File: src/rtl/xbar_pkg.sv
// Crossbar packet layout shared by PE send logic, crossbar ports and arbiters.
// Also holds the arbiter state encoding.
`ifndef XBAR_PKG_MACROS
`define XBAR_PKG_MACROS
`define XBAR_PACKET(w) logic [(w)-1:0]
`define XBAR_PAYLOAD(pkt) (pkt)[31:0]
`endif

package xbar_pkg;

    localparam int XBAR_P_W     = 64;
    localparam int XBAR_VLD_BIT = 63;
    localparam int XBAR_DST_LSB = 32;
    localparam int XBAR_DST_W   = 4;

    // EMPTY: output register free; FULL: out_packet waits for downstream.
    typedef enum logic {
        ARB_EMPTY = 1'b0,
        ARB_FULL  = 1'b1
    } arb_state_e;

endpackage

File: src/rtl/xbar_out_arb_rr_pick.sv
// Combinational round-robin picker: first set request at or after ptr, wrapping at N-1.
module rr_pick #(
    parameter int N     = 4,
    parameter int IDX_W = 2
) (
    input  logic [N-1:0]     req,
    input  logic [IDX_W-1:0] ptr,
    output logic [IDX_W-1:0] winner,
    output logic             any_req
);

    always_comb begin
        logic found;
        int   j;
        found  = 1'b0;
        winner = '0;
        j      = 0;
        for (int k = 0; k < N; k++) begin
            j = int'(ptr) + k;
            if (j >= N) begin
                j = j - N;
            end
            if (!found && req[j]) begin
                found  = 1'b1;
                winner = IDX_W'(j);
            end
        end
        any_req = |req;
    end

endmodule

File: src/rtl/xbar_out_arb.sv
// Round-robin arbiter and output register for one crossbar output port.
// Optional statistics counters are built when XBAR_ARB_STATS_EN is defined.
module xbar_out_arb
    import xbar_pkg::*;
#(
    parameter int N       = 4,
    parameter int P_W     = XBAR_P_W,
    parameter int VLD_BIT = XBAR_VLD_BIT,
    parameter int DST_LSB = XBAR_DST_LSB,
    parameter int DST_W   = XBAR_DST_W,
    parameter int PORT_ID = 0,
    parameter int IDX_W   = 2
) (
    input  logic               clk,
    input  logic               rst,
    input  logic [N*P_W-1:0]   in_packet,
    output logic [N-1:0]       in_ack,
    output logic [P_W-1:0]     out_packet,
    output logic               out_vld,
    input  logic               out_rdy,
    output logic [IDX_W-1:0]   grant_idx
`ifdef XBAR_ARB_STATS_EN
    ,
    output logic [N*32-1:0]    stat_grants,
    output logic [31:0]        stat_stall
`endif
);

    // Handshake: in_ack[i] high means PE i's packet is taken at the coming edge;
    // out_packet is consumed at any edge where out_vld && out_rdy.

    arb_state_e        state;
    arb_state_e        state_nxt;
    logic [N-1:0]      req;
    logic [IDX_W-1:0]  ptr;
    logic [IDX_W-1:0]  winner;
    logic              any_req;
    logic              can_load;
    logic              grant;
    `XBAR_PACKET(P_W)  win_packet;

    always_comb begin
        req = '0;
        for (int i = 0; i < N; i++) begin
            req[i] = in_packet[i*P_W + VLD_BIT] &&
                     (in_packet[i*P_W + DST_LSB +: DST_W] == DST_W'(PORT_ID));
        end
    end

    rr_pick #(
        .N     (N),
        .IDX_W (IDX_W)
    ) u_rr_pick (
        .req     (req),
        .ptr     (ptr),
        .winner  (winner),
        .any_req (any_req)
    );

    assign can_load   = (state == ARB_EMPTY) || out_rdy;
    // Reset gates the grant so no ack escapes while rst is low.
    assign grant      = rst && can_load && any_req;
    assign win_packet = in_packet[int'(winner)*P_W +: P_W];

    always_ff @(posedge clk) begin
        if (!rst) begin
            state <= ARB_EMPTY;
        end else begin
            state <= state_nxt;
        end
    end

    always_comb begin
        state_nxt = state;
        case (state)
            ARB_EMPTY: if (grant) state_nxt = ARB_FULL;
            ARB_FULL:  if (out_rdy && !grant) state_nxt = ARB_EMPTY;
            default:   state_nxt = ARB_EMPTY;
        endcase
    end

    always_comb begin
        out_vld = (state == ARB_FULL);
        in_ack  = '0;
        if (grant) begin
            in_ack[winner] = 1'b1;
        end
    end

    // Pointer wraps by explicit compare so non-power-of-two N stays in range.
    always_ff @(posedge clk) begin
        if (!rst) begin
            out_packet <= '0;
            grant_idx  <= '0;
            ptr        <= '0;
        end else if (grant) begin
            out_packet <= win_packet;
            grant_idx  <= winner;
            ptr        <= (winner == IDX_W'(N-1)) ? '0 : winner + 1'b1;
        end
    end

`ifdef XBAR_ARB_STATS_EN
    localparam logic [31:0] STAT_MAX = '1;

    always_ff @(posedge clk) begin
        if (!rst) begin
            stat_grants <= '0;
            stat_stall  <= '0;
        end else begin
            for (int i = 0; i < N; i++) begin
                if (in_ack[i] && (stat_grants[i*32 +: 32] != STAT_MAX)) begin
                    stat_grants[i*32 +: 32] <= stat_grants[i*32 +: 32] + 32'd1;
                end
            end
            if (out_vld && !out_rdy && any_req && (stat_stall != STAT_MAX)) begin
                stat_stall <= stat_stall + 32'd1;
            end
        end
    end
`endif

endmodule

File: config.mk
export PLATFORM = asap7
export DESIGN_NAME = xbar_out_arb
export DESIGN_NICKNAME = d
export VERILOG_FILES = /design/src/rtl/xbar_pkg.sv /design/src/rtl/xbar_out_arb_rr_pick.sv /design/src/rtl/xbar_out_arb.sv
export SDC_FILE = /design/constraint.sdc
export NUM_CORES = 1
export LEC_CHECK = 0
export BUFFER_PORTS_ARGS = -buffer_cell BUFx2_ASAP7_75t_R
export CORE_MARGIN = 0.75
export CORE_UTILIZATION = 47
export CORNER = TC
export CTS_CLUSTER_DIAMETER = 25
export CTS_CLUSTER_SIZE = 25
export DETAILED_ROUTE_END_ITERATION = 8
export PLACE_DENSITY_LB_ADDON = 0.2
export REMOVE_ABC_BUFFERS = 1
export SLEW_MARGIN = 20
export SYNTH_ARGS = -nofsm -noshare
export SYNTH_HDL_FRONTEND = slang
export SYNTH_SLANG_ARGS = --single-unit
export TNS_END_PERCENT = 5
File: constraint.sdc
# times in ps, capacitances in fF
create_clock -name clk -period 360 [get_ports clk]
set_clock_uncertainty 10 [all_clocks]
set_input_delay 18 -clock clk [delete_from_list [all_inputs] [get_ports clk]]
set_output_delay 18 -clock clk [all_outputs]
set_load 2 [all_outputs]
==> reports/qor.yml, run 1 <==
outcome:
  status: "finished, final reports clean"
place:
  place.detailed.hpwl_um: 1590
  place_area_um2: 98.2
  routabilityCongestion: 0.584
  post-place-cells: 1020
  io_buffers: 329
worst_setup_path:
  required_ps: 410
  critical_path_class: "reg -> reg"
  crit_path_frequent_cell: "OA211x2"
  crit_chain: "BUFx3 -> NAND2x2 -> OR3x1 -> OA211x2 -> BUFx6f -> BUFx12f -> AO21x1 -> OA211x2 -> AO221x1 -> BUFx2"
  start_kind: "register"
  crit_fanout: 28
  end_kind: "register"
  cp_slowest_cell: "DFFHQNx1"
  critical_path_arrival_ps: 408
  slowest_delay_ps: 58
sta:
  tns_ps: 0
  relSlewSlack_pct: 65.5
  maxClockFrequency_ghz: 2.80
  hold_slack_ps: 3.10
  setup_viol: 0
  hold_viol_final: 0
  drv_slew: 0
  final.period_utilization_pct: 99.4
  period_needed_ps: 358
  tightest_slew_ps: 110
  rsz0062_at_grt: "true"
clocking:
  numCtsBuffers: 9
  h-tree-depth: 3
  clk_latency_ps: 63
  root_buffer: "BUFx4"
  path_clk_slew_ps: 23
  clock_sinks: 69
  cts_tree: "built"
  cts_buffer_depth: 2
routing:
  num_vias: 8654
  vias_per_cell: 7.01
  drt_wl_total_um: 2490
  dr.pass1.iters: 4
  wl_per_cell_um: 2.02
  antenna_left: 0
  drcViolationCount: 0
  drtIter0Drc: 315
cells_and_area:
  drive_above_1_share_pct: 59.8
  antenna_cells: 0
  regArea_um2: 20.1
  nNetsFinal: 1397
  multiInputGateArea_um2: 45.4
  fill_cells: 868
  syn2layout_area_growth_pct: 56.6
  stdcell_area_um2: 116
  stdcell_count: 1235
power:
  power.internal_mw: 0.455
  power_frac_clock_pct: 27.4
  pwr-share-comb_pct: 32.9
  swShare_pct: 27.3
  power_mw: 0.626
  switchingPower_mw: 0.171
  power_density_nw_per_um2: 5400
  p_seq_share_pct: 39.7
  p_leak_nw: 118
  peakVddDrop_mv: 1.77
logic_synthesis:
  ys_top_cells_by_count: "AND3x1, INVx1, AO21x1"
  synthCells: 642
  synthFlopType: "DFFHQNx1"
  synth_largest_area_cell: "DFFHQNx1"
  synth.most_common_cell: "AND3x1"
  synth_top_area_share_pct: 27.1
  synth_area_leaders: "DFFHQNx1, AND3x1, AO221x1, AO21x1, OA21x2"
  yosysWarnings: 1
  synth_cell_type_count: 29
  ys_seq_area_share_pct: 27.1
  netlist_area_um2: 74.1
  ys_async_sr_fraction_pct: 0
  syn_area_per_cell_um2: 0.115
  synth-seq-cells: 69
grt:
  grt_usage_pct: 14.8
  grt_max_degree: 64
  grt_pass1_wl_um: 3760
  grt_overflow_total: 0
  grt_pass1_vias: 8227
floorplanning:
  core_area_um2: 156
  die_w_um: 14.1
  num_rows: 46
  io-pin-count: 330
  initial_core_util_pct: 47.6
  die_h_um: 14.1
  die-area_um2: 198
min_path:
  hp-class: "in -> reg"
run:
  drv_cap: 0
==> layout make-up <==
type,count,share of cell area (%)
Multi-Input combinational cell,420,39.1
Timing Repair Buffer,551,36.4
Sequential cell,69,17.3
Inverter,87,3.28
Tap cell,92,2.31
Clock buffer,14,1.45
Clock inverter,2,0.126
==> state kept, by name (all words and copies together), names as in the netlist <==
register    cells
out_packet     64
grant_idx       2
out_vld         1
ptr             2
==> logic make-up (layout without fill, tap and decap cells) <==
logic type | Yosys count | count (layout) | share of synthesized area [%]
flip-flops | 69 | 69 | 27.1
AO/OA/AOI/OAI | 246 | 246 | 39.2
buffers and inverters | 153 | 654 | 12.2
AND/OR/NAND/NOR | 173 | 173 | 21.2
XOR/XNOR | 1 | 1 | 0.216
==> per-layer routing <==
metal  wire length, um  global-route usage (%)  vias to the layer above
M3                1140                    29.0                      902
M1                   -                       -                     3327
M6                   1                       0                        0
M2                 739                    30.9                     4239
M7                   0                       0                        -
M4                 454                    6.40                      184
M5                 161                    5.99                        2
==> critical path, delay by kind of cell (launching register included) <==
family	cells	cell delay (ps)
buffers and inverters	4	98
AOI/OAI and AO/OA	4	145
and+or+nand+nor	2	37
DFF	1	58
==> timing repair <==
item                       CTS  global route
cloned                       1             2
pin swaps                    5            15
hold endpoints to repair    61             0
setup endpoints to repair    4            36
setup buffers                8             7
resized for setup            5            19
hold buffers               181             0
==> final timing paths <==
path                  startpoint        endpoint  slack (ps)  cells after the start
setup / recovery          ptr[1]  out_packet[14]           2                     10
hold / removal     in_packet[84]  out_packet[20]           3                      4
setup reg to reg          ptr[1]  out_packet[14]           2                     10
hold reg to reg   out_packet[33]  out_packet[33]          50                      2
==> layout by cell type, fill, tap and decap left out, types with 12 or more instances in the layout <==
| master | instances |
|---|---|
| OA21x2 | 54 |
| BUFx4 | 12 |
| AOI21x1 | 13 |
| INVx1 | 87 |
| AND4x1 | 15 |
| BUFx2 | 511 |
| AO21x1 | 83 |
| DFFHQNx1 | 69 |
| AO221x1 | 59 |
| AND2x2 | 18 |
| BUFx3 | 26 |
| AO31x2 | 13 |
| OA211x2 | 15 |
| AND3x1 | 114 |
==> stage by stage <==
stage	setup WS (ps)	util (%)
after floorplan	-180	-
after global placement	18.2	63.1
after detailed placement	14.9	63.1
after CTS	-2.97	73.4
after global routing	-7.66	74.6
final	2.31	74.6
==> power by group through the flow <==
stage	Sequential, mW	Clock [mW]	Combinational, mW
floorplan	0.258	0	0.0841
global route	0.249	0.179	0.215
detailed placement	0.259	0	0.161
finish	0.249	0.172	0.206
CTS	0.249	0.172	0.200
global placement	0.259	0	0.160
Note: power is estimated with default switching activity, not from simulation.
==> inputs of run 2 (changes only) <==
--- a/config.mk
+++ b/config.mk
@@ -5,15 +5,17 @@
 export SDC_FILE = /design/constraint.sdc
 export NUM_CORES = 1
 export LEC_CHECK = 0
+export ABC_AREA = 1
 export BUFFER_PORTS_ARGS = -buffer_cell BUFx2_ASAP7_75t_R
 export CORE_MARGIN = 0.75
-export CORE_UTILIZATION = 47
+export CORE_UTILIZATION = 50
 export CORNER = TC
 export CTS_CLUSTER_DIAMETER = 25
 export CTS_CLUSTER_SIZE = 25
 export DETAILED_ROUTE_END_ITERATION = 8
 export PLACE_DENSITY_LB_ADDON = 0.2
 export REMOVE_ABC_BUFFERS = 1
+export SETUP_SLACK_MARGIN = 30.0
 export SLEW_MARGIN = 20
 export SYNTH_ARGS = -nofsm -noshare
 export SYNTH_HDL_FRONTEND = slang
==> reports/qor.yml, run 2 <==
routing:
  vias_per_cell: 6.73  # -4.0%
  dr.pass1.iters: 4  # unchanged
  antenna_left: 0  # unchanged
  drtIter0Drc: 168  # -47%
  drt_wl_total_um: 3740  # +50%
  drcViolationCount: 0  # unchanged
  num_vias: 11600  # +34%
  wl_per_cell_um: 2.16  # +7.2%
sta:
  period_needed_ps: 421  # +63.1 ps
  tns_ps: -2905  # -2905 ps
  maxClockFrequency_ghz: 2.38  # -15%
  tightest_slew_ps: 188  # +77.3 ps
  final.period_utilization_pct: 117  # +18 points
  relSlewSlack_pct: 41.4  # -24 points
  rsz0062_at_grt: "true"
  drv_slew: 0  # unchanged
  hold_viol_final: 0  # unchanged
  setup_viol: 64  # +64
  finalWorstSetupSlack_ps: -60.8  # -63.1 ps
power:
  peakVddDrop_mv: 3.86  # +120%
  power_mw: 1.39  # +120%
  p_leak_nw: 157  # +33%
  power_density_nw_per_um2: 8640  # +60%
clocking:
  clk_latency_ps: 65  # +3 ps
  cts_buffer_depth: 2  # unchanged
  numCtsBuffers: 9  # unchanged
  cts_tree: "built"
  root_buffer: "BUFx4"
  h-tree-depth: 3  # unchanged
  clock_sinks: 69  # unchanged
  path_clk_slew_ps: 26  # +3 ps
logic_synthesis:
  synth_top_area_share_pct: 21.3  # -5.9 points
  synthSimpleGateAreaFrac_pct: 28.3  # +7.0 points
  synth_largest_area_cell: "DFFHQNx1"
  synthFlopType: "DFFHQNx1"
  synth-seq-cells: 69  # unchanged
  synth-adder-area-share_pct: 0  # unchanged
  synth_comb_area_leader: "compound AO/OA/AOI/OAI gates"
  ys_async_sr_fraction_pct: 0  # unchanged
  yosysWarnings: 1  # unchanged
  netlist_area_um2: 94.6  # +28%
  synth_xor_area_share_pct: 0.170  # -0.047 points
  ys_seq_area_share_pct: 21.3  # -5.9 points
  synth_compound_gate_area_share_pct: 39.3  # +0.088 points
  ys_top_cells_by_count: "AOI21x1, OAI21x1, NOR2x1"
  synth_area_leaders: "DFFHQNx1, AOI21x1, OAI21x1, NOR2x1, OR3x1"
  synthCells: 859  # +34%
  syn_area_per_cell_um2: 0.110  # -4.6%
  synth_cell_type_count: 27  # -6.9%
cells_and_area:
  nNetsFinal: 1882  # +35%
  fin_util_pct: 86.8  # +12 points
  fill_cells: 662  # -24%
  top_register: "out_packet"
  largestRegisters: "out_packet (64), grant_idx (2), ptr (2)"
  largest_reg_flops: 64  # unchanged
  antenna_cells: 0  # unchanged
  final_common_cell: "BUFx2"
  layout_common_cells: "BUFx2, AOI21x1, OAI21x1"
  drive_above_1_share_pct: 54.0  # -5.8 points
  syn2layout_area_growth_pct: 69.8
grt:
  grt_overflow_total: 0  # unchanged
  grt_busiest_layer: "M3"
  grt_max_degree: 46  # -28%
  grt_usage_pct: 17.3  # +2.5 points
  grt_pass1_vias: 10500  # +28%
  grt_pass1_wl_um: 5100  # +36%
  m2_usage_pct: 34.2  # +3.2 points
  grt_util_m3_pct: 38.0  # +9.0 points
  use_m4_pct: 4.71  # -1.7 points
floorplanning:
  io-pin-count: 330  # unchanged
  core_area_um2: 185  # +19%
  num_rows: 50  # +8.7%
  die_w_um: 15.3  # +8.5%
  die_h_um: 15.3  # +8.5%
  die-area_um2: 233  # +18%
  initial_core_util_pct: 51.1  # +3.5 points
worst_setup_path:
  r2r_cells: 14  # +4
  cp_slowest_cell: "DFFHQNx1"
  rr_startpoint: "ptr[0]"
  worst-path-buf-inv: 4  # unchanged
  start_kind: "register"
  critical_path_arrival_ps: 393  # -15 ps
  slowest_delay_ps: 74  # +16 ps
  cpLargestDelayFamily: "simple AND/OR/NAND/NOR gates"
  end_kind: "output port"
  crit_fanout: 7  # -75%
  rr_endpoint: "out_packet[20]"
  crit_chain: "BUFx6f -> AOI21x1 -> NOR2x1 -> NOR2x1 -> NOR2x1 -> OAI21x1 -> NAND2x1 -> NAND2x1 -> BUFx3 -> NOR2x2 -> NAND2x1 -> INVx1 -> BUFx3"
  critical_path_class: "reg -> out"
  regToRegSetupSlack_ps: -57  # -59 ps
  required_ps: 332  # -78 ps
run:
  drv_cap: 0  # unchanged
min_path:
  hp-class: "in -> reg"
  min-delay-start: "in_packet[196]"
  holdPathStages: 6  # +2
  holdPathEnd: "out_packet[4]"
place:
  pre_cts_slack_ps: -16.1  # -31.0 ps
  place.detailed.hpwl_um: 2080  # +31%
  io_buffers: 329  # unchanged
  routabilityCongestion: 0.583  # -0.19%
outcome:
  violations: "setup timing"
  status: "complete, but fails checks"
==> run 2: cell families after synthesis <==
kind of cell | count (synthesis)
AOI/OAI and AO/OA | 329
and+or+nand+nor | 276
buffers and inverters | 184
DFF | 69
xor gates and xnor gates | 1
==> run 2: how the worst max path moves through the flow <==
| stage | start | end | slack (ps) | cells after the start |
|---|---|---|---|---|
| after floorplan | ptr[0] | ptr[1] | -1055 | 8 |
| after global placement | ptr[0] | out_packet[38] | -8 | 12 |
| after detailed placement | ptr[0] | out_packet[9] | -16 | 12 |
| after CTS | ptr[0] | in_ack[1] | -58 | 13 |
| after global routing | ptr[0] | in_ack[1] | -73 | 13 |
| final | ptr[0] | in_ack[1] | -61 | 13 |
==> run 2: cell type report <==
type	instances	area, um^2	area share (%)
clock inverter	2	0.175	0.109
clock buffer	14	2.17	1.35
sequential	69	20.1	12.5
inverter	116	5.25	3.27
timing repair buffer	821	65.4	40.7
multi-input combinational	606	64.6	40.2
tap	100	2.92	1.82
==> run 2: worst register-to-register path, stage delays in order (launching register included) <==
cell and delay, ps:
DFFHQNx1 74, BUFx6f 33, AOI21x1 22, NOR2x1 18, NOR2x1 18, NOR2x1 23
NAND2x1 21, OAI21x1 22, BUFx3 26, BUFx3 17, BUFx3 18, NOR3x1 25
BUFx6f 36, NAND3x1 25, AOI21x1 13
==> run 2: through the flow <==
stage	area, um^2	cells	hold WS (ps)
2_1_floorplan	89.4	791	11.1
3_3_place_gp	124	1292	35.6
3_5_place_dp	124	1292	35.7
4_1_cts	151	1602	-22.0
5_1_grt	161	1728	-0.273
6_report	161	1728	1.63
==> run 2: layer usage <==
layer | part of all wire [%] | routed length [um] | vias up
M1 | - | - | 4356
M2 | 27 | 1030 | 5820
M3 | 52 | 1960 | 1138
M4 | 13 | 478 | 303
M5 | 7.3 | 272 | 2
M6 | 0 | 0 | 2
M7 | 0.053 | 2 | -
==> run 2: repair_timing <==
action / 4_1_cts / 5_1_grt
hold buffers: 268 / 119
pin swaps: 36 / 22
gates resized for setup: 43 / 13
setup buffers: 26 / 7
hold endpoints to repair: 64 / 59
endpoints found under the setup margin: 66 / 66
==> run 2: where the power goes <==
group	total [mW]	internal, mW	switching [mW]
Sequential	0.261	0.252	0.00854
Combinational	0.913	0.409	0.503
Clock	0.215	0.122	0.0936
==> inputs of run 3 (changes only) <==
--- a/config.mk
+++ b/config.mk
@@ -7,8 +7,7 @@
 export LEC_CHECK = 0
 export ABC_AREA = 1
 export BUFFER_PORTS_ARGS = -buffer_cell BUFx2_ASAP7_75t_R
-export CORE_MARGIN = 0.75
-export CORE_UTILIZATION = 50
+export CORE_UTILIZATION = 45
 export CORNER = TC
 export CTS_CLUSTER_DIAMETER = 25
 export CTS_CLUSTER_SIZE = 25
@@ -19,5 +18,7 @@
 export SLEW_MARGIN = 20
 export SYNTH_ARGS = -nofsm -noshare
 export SYNTH_HDL_FRONTEND = slang
+export SYNTH_HIERARCHICAL = 1
+export SYNTH_MINIMUM_KEEP_SIZE = 0
 export SYNTH_SLANG_ARGS = --single-unit
 export TNS_END_PERCENT = 5
==> reports/qor.yml, run 3 <==
floorplanning:
  core_area_um2: 208  # +12%
  die_w_um: 16.6  # +8.5%
  io-pin-count: 330  # unchanged
  die_h_um: 16.6  # +8.5%
  die-area_um2: 274  # +18%
  num_rows: 53  # +6.0%
  initial_core_util_pct: 45.9  # -5.2 points
sta:
  tns_ps: -2136  # +769 ps
  finalWorstSetupSlack_ps: -53.1  # +7.68 ps
  hold_slack_ps: 0.968  # -0.662 ps
  tightest_slew_ps: 141  # -46.5 ps
  setup_viol: 69  # +7.8%
  final.period_utilization_pct: 115  # -2.1 points
  maxClockFrequency_ghz: 2.42  # +1.9%
  relSlewSlack_pct: 55.9  # +15 points
  drv_slew: 0  # unchanged
  period_needed_ps: 413  # -7.68 ps
  hold_viol_final: 0  # unchanged
  rsz0062_at_grt: "true"
worst_setup_path:
  start_kind: "register"
  regToRegSetupSlack_ps: -40  # +17 ps
  end_kind: "output port"
  crit_fanout: 5  # -2
  r2r_cells: 17  # +3
  required_ps: 332  # about the same
  critical_path_class: "reg -> out"
  rr_startpoint: "ptr[0]"
  critical_path_arrival_ps: 385  # -8 ps
  rr_endpoint: "out_packet[24]"
routing:
  antenna_left: 0  # unchanged
  drtIter0Drc: 145  # -14%
  drt_wl_total_um: 3700  # -1.1%
  dr.pass1.iters: 4  # unchanged
  vias_per_cell: 6.21  # -7.6%
  num_vias: 11500  # -1.3%
  wl_per_cell_um: 2.00  # -7.5%
  drcViolationCount: 0  # unchanged
logic_synthesis:
  netlist_area_um2: 95.4  # +0.82%
  syn_area_per_cell_um2: 0.109  # -1.3%
  yosysWarnings: 33  # +32
  synthCells: 877  # +2.1%
  synth-seq-cells: 69  # unchanged
  synth_largest_area_cell: "OAI21x1"
  ys_async_sr_fraction_pct: 0  # unchanged
  synth_cell_type_count: 25  # -7.4%
  synthFlopType: "DFFHQNx1"
  synth_area_leaders: "OAI21x1, DFFHQNx1, NOR2x1, AND2x2, AOI211x1"
  synth_top_area_share_pct: 24.1  # +2.8 points
  synth.most_common_cell: "OAI21x1"
  ys_top_cells_by_count: "OAI21x1, NOR2x1, INVx1"
  ys_seq_area_share_pct: 21.1  # -0.17 points
run:
  drv_cap: 0  # unchanged
place:
  place_area_um2: 127  # +1.9%
  pre_cts_slack_ps: -16.5  # -0.454 ps
  place.detailed.hpwl_um: 2030  # -2.3%
  routabilityCongestion: 0.561  # -3.8%
  io_buffers: 329  # unchanged
grt:
  grt_usage_pct: 13.1  # -4.1 points
  grt_pass1_wl_um: 4710  # -7.5%
  grt_overflow_total: 0  # unchanged
  grt_pass1_vias: 9996  # -4.9%
  grt_max_degree: 46  # unchanged
cells_and_area:
  fill_cells: 799  # +21%
  largest_reg_flops: 64  # unchanged
  multiInputGateArea_um2: 64.5  # -0.18%
  antenna_cells: 0  # unchanged
  drive_above_1_share_pct: 60.2  # +6.2 points
  top_register: "out_packet"
  syn2layout_area_growth_pct: 77.0
  nNetsFinal: 1994  # +6.0%
  stdcell_area_um2: 169  # +5.1%
  final_common_cell: "BUFx2"
  layout_common_cells: "BUFx2, OAI21x1, NOR2x1"
  regArea_um2: 20.1  # unchanged
  largestRegisters: "out_packet (64), grant_idx (2), ptr (2)"
power:
  p_leak_nw: 167  # +6.3%
  power_density_nw_per_um2: 5610  # -35%
  peakVddDrop_mv: 2.58  # -33%
clocking:
  cts_buffer_depth: 2  # unchanged
  clock_sinks: 69  # unchanged
  cts_tree: "built"
  clk_latency_ps: 64  # about the same
  numCtsBuffers: 9  # unchanged
  h-tree-depth: 3  # unchanged
  root_buffer: "BUFx4"
  path_clk_slew_ps: 25  # about the same
min_path:
  min-delay-start: "in_packet[194]"
  holdPathStages: 6  # unchanged
  holdPathEnd: "out_packet[2]"
  hp-class: "in -> reg"
outcome:
  violations: "setup timing"
  status: "complete, but fails checks"
==> run 3: cell count changes in the layout (fill, tap and decap cells not counted), sizes merged, moves of 58 or more <==
cell	change
OR3	-58
AND2	+82
OAI21	+58
BUF	+90
NAND2	+65
AOI21	-133
==> run 3: critical path, cell delays in order (launching register included) <==
cell and delay, ps:
DFFHQNx1 57, INVx2 16, BUFx6f 24, INVx4 12, NAND2x2 11, NAND2x1 17, NAND2x2 15, NAND3x1 23
BUFx3 23, NOR3x1 13, OAI21x1 25, INVx2 20, BUFx6f 24, AND3x1 17, BUFx3 19
==> run 3: cells by family after synthesis <==
logic type	share of synthesized area [%]
flip-flops	21.1
buffers and inverters	11.6
XOR/XNOR	0.352
AO/OA/AOI/OAI	33.9
AND/OR/NAND/NOR	33.0
==> run 3: layout make-up <==
cell class                 instances  share of cell area [%]
clock inverter                     2                   0.104
sequential                        69                    11.9
inverter                         137                    3.66
tap                              106                    1.83
clock buffer                      14                    1.35
timing repair buffer             911                    42.9
multi-input combinational        607                    38.2
==> run 3: layer usage <==
metal	up-vias	routed length, um	GRT usage (%)
M7	-	0	0
M6	0	0	0
M5	0	249	6.51
M4	240	447	6.29
M3	962	1890	26.0
M2	5797	1110	25.7
M1	4468	-	-
==> run 3: worst max-delay path by stage <==
stage                     end           from  depth (start not counted)  slack (ps)
3_5_place_dp   out_packet[43]  in_packet[96]                         15         -17
5_1_grt             in_ack[0]         ptr[0]                         14         -65
3_3_place_gp   out_packet[18]  in_packet[96]                         15         -14
2_1_floorplan   out_packet[0]         ptr[0]                         10       -1077
4_1_cts             in_ack[2]         ptr[0]                         12         -55
6_report            in_ack[0]         ptr[0]                         14         -53
==> run 3: power by group <==
| group | internal (mW) | switching, mW | total, mW |
|---|---|---|---|
| combinational | 0.241 | 0.226 | 0.467 |
| clock | 0.129 | 0.0934 | 0.222 |
| sequential | 0.248 | 0.00995 | 0.258 |
| total | 0.618 | 0.329 | 0.947 |
==> run 3: per-stage QoR <==
step	power [mW]	cells	util (%)
detailed placement	0.604	1327	61.1
finish	0.947	1846	81.2
global route	0.971	1846	81.2
floorplan	0.551	813	-
CTS	0.886	1633	73.3
global placement	0.602	1327	61.1
==> run 3: timing repair <==
action | in CTS | in global routing
setup endpoints to repair | 72 | 72
gates cloned | 2 | 0
endpoints found under the hold margin | 66 | 61
hold buffers | 273 | 209
gates resized for setup | 31 | 14
setup buffers | 15 | 4
pin swaps | 23 | 13
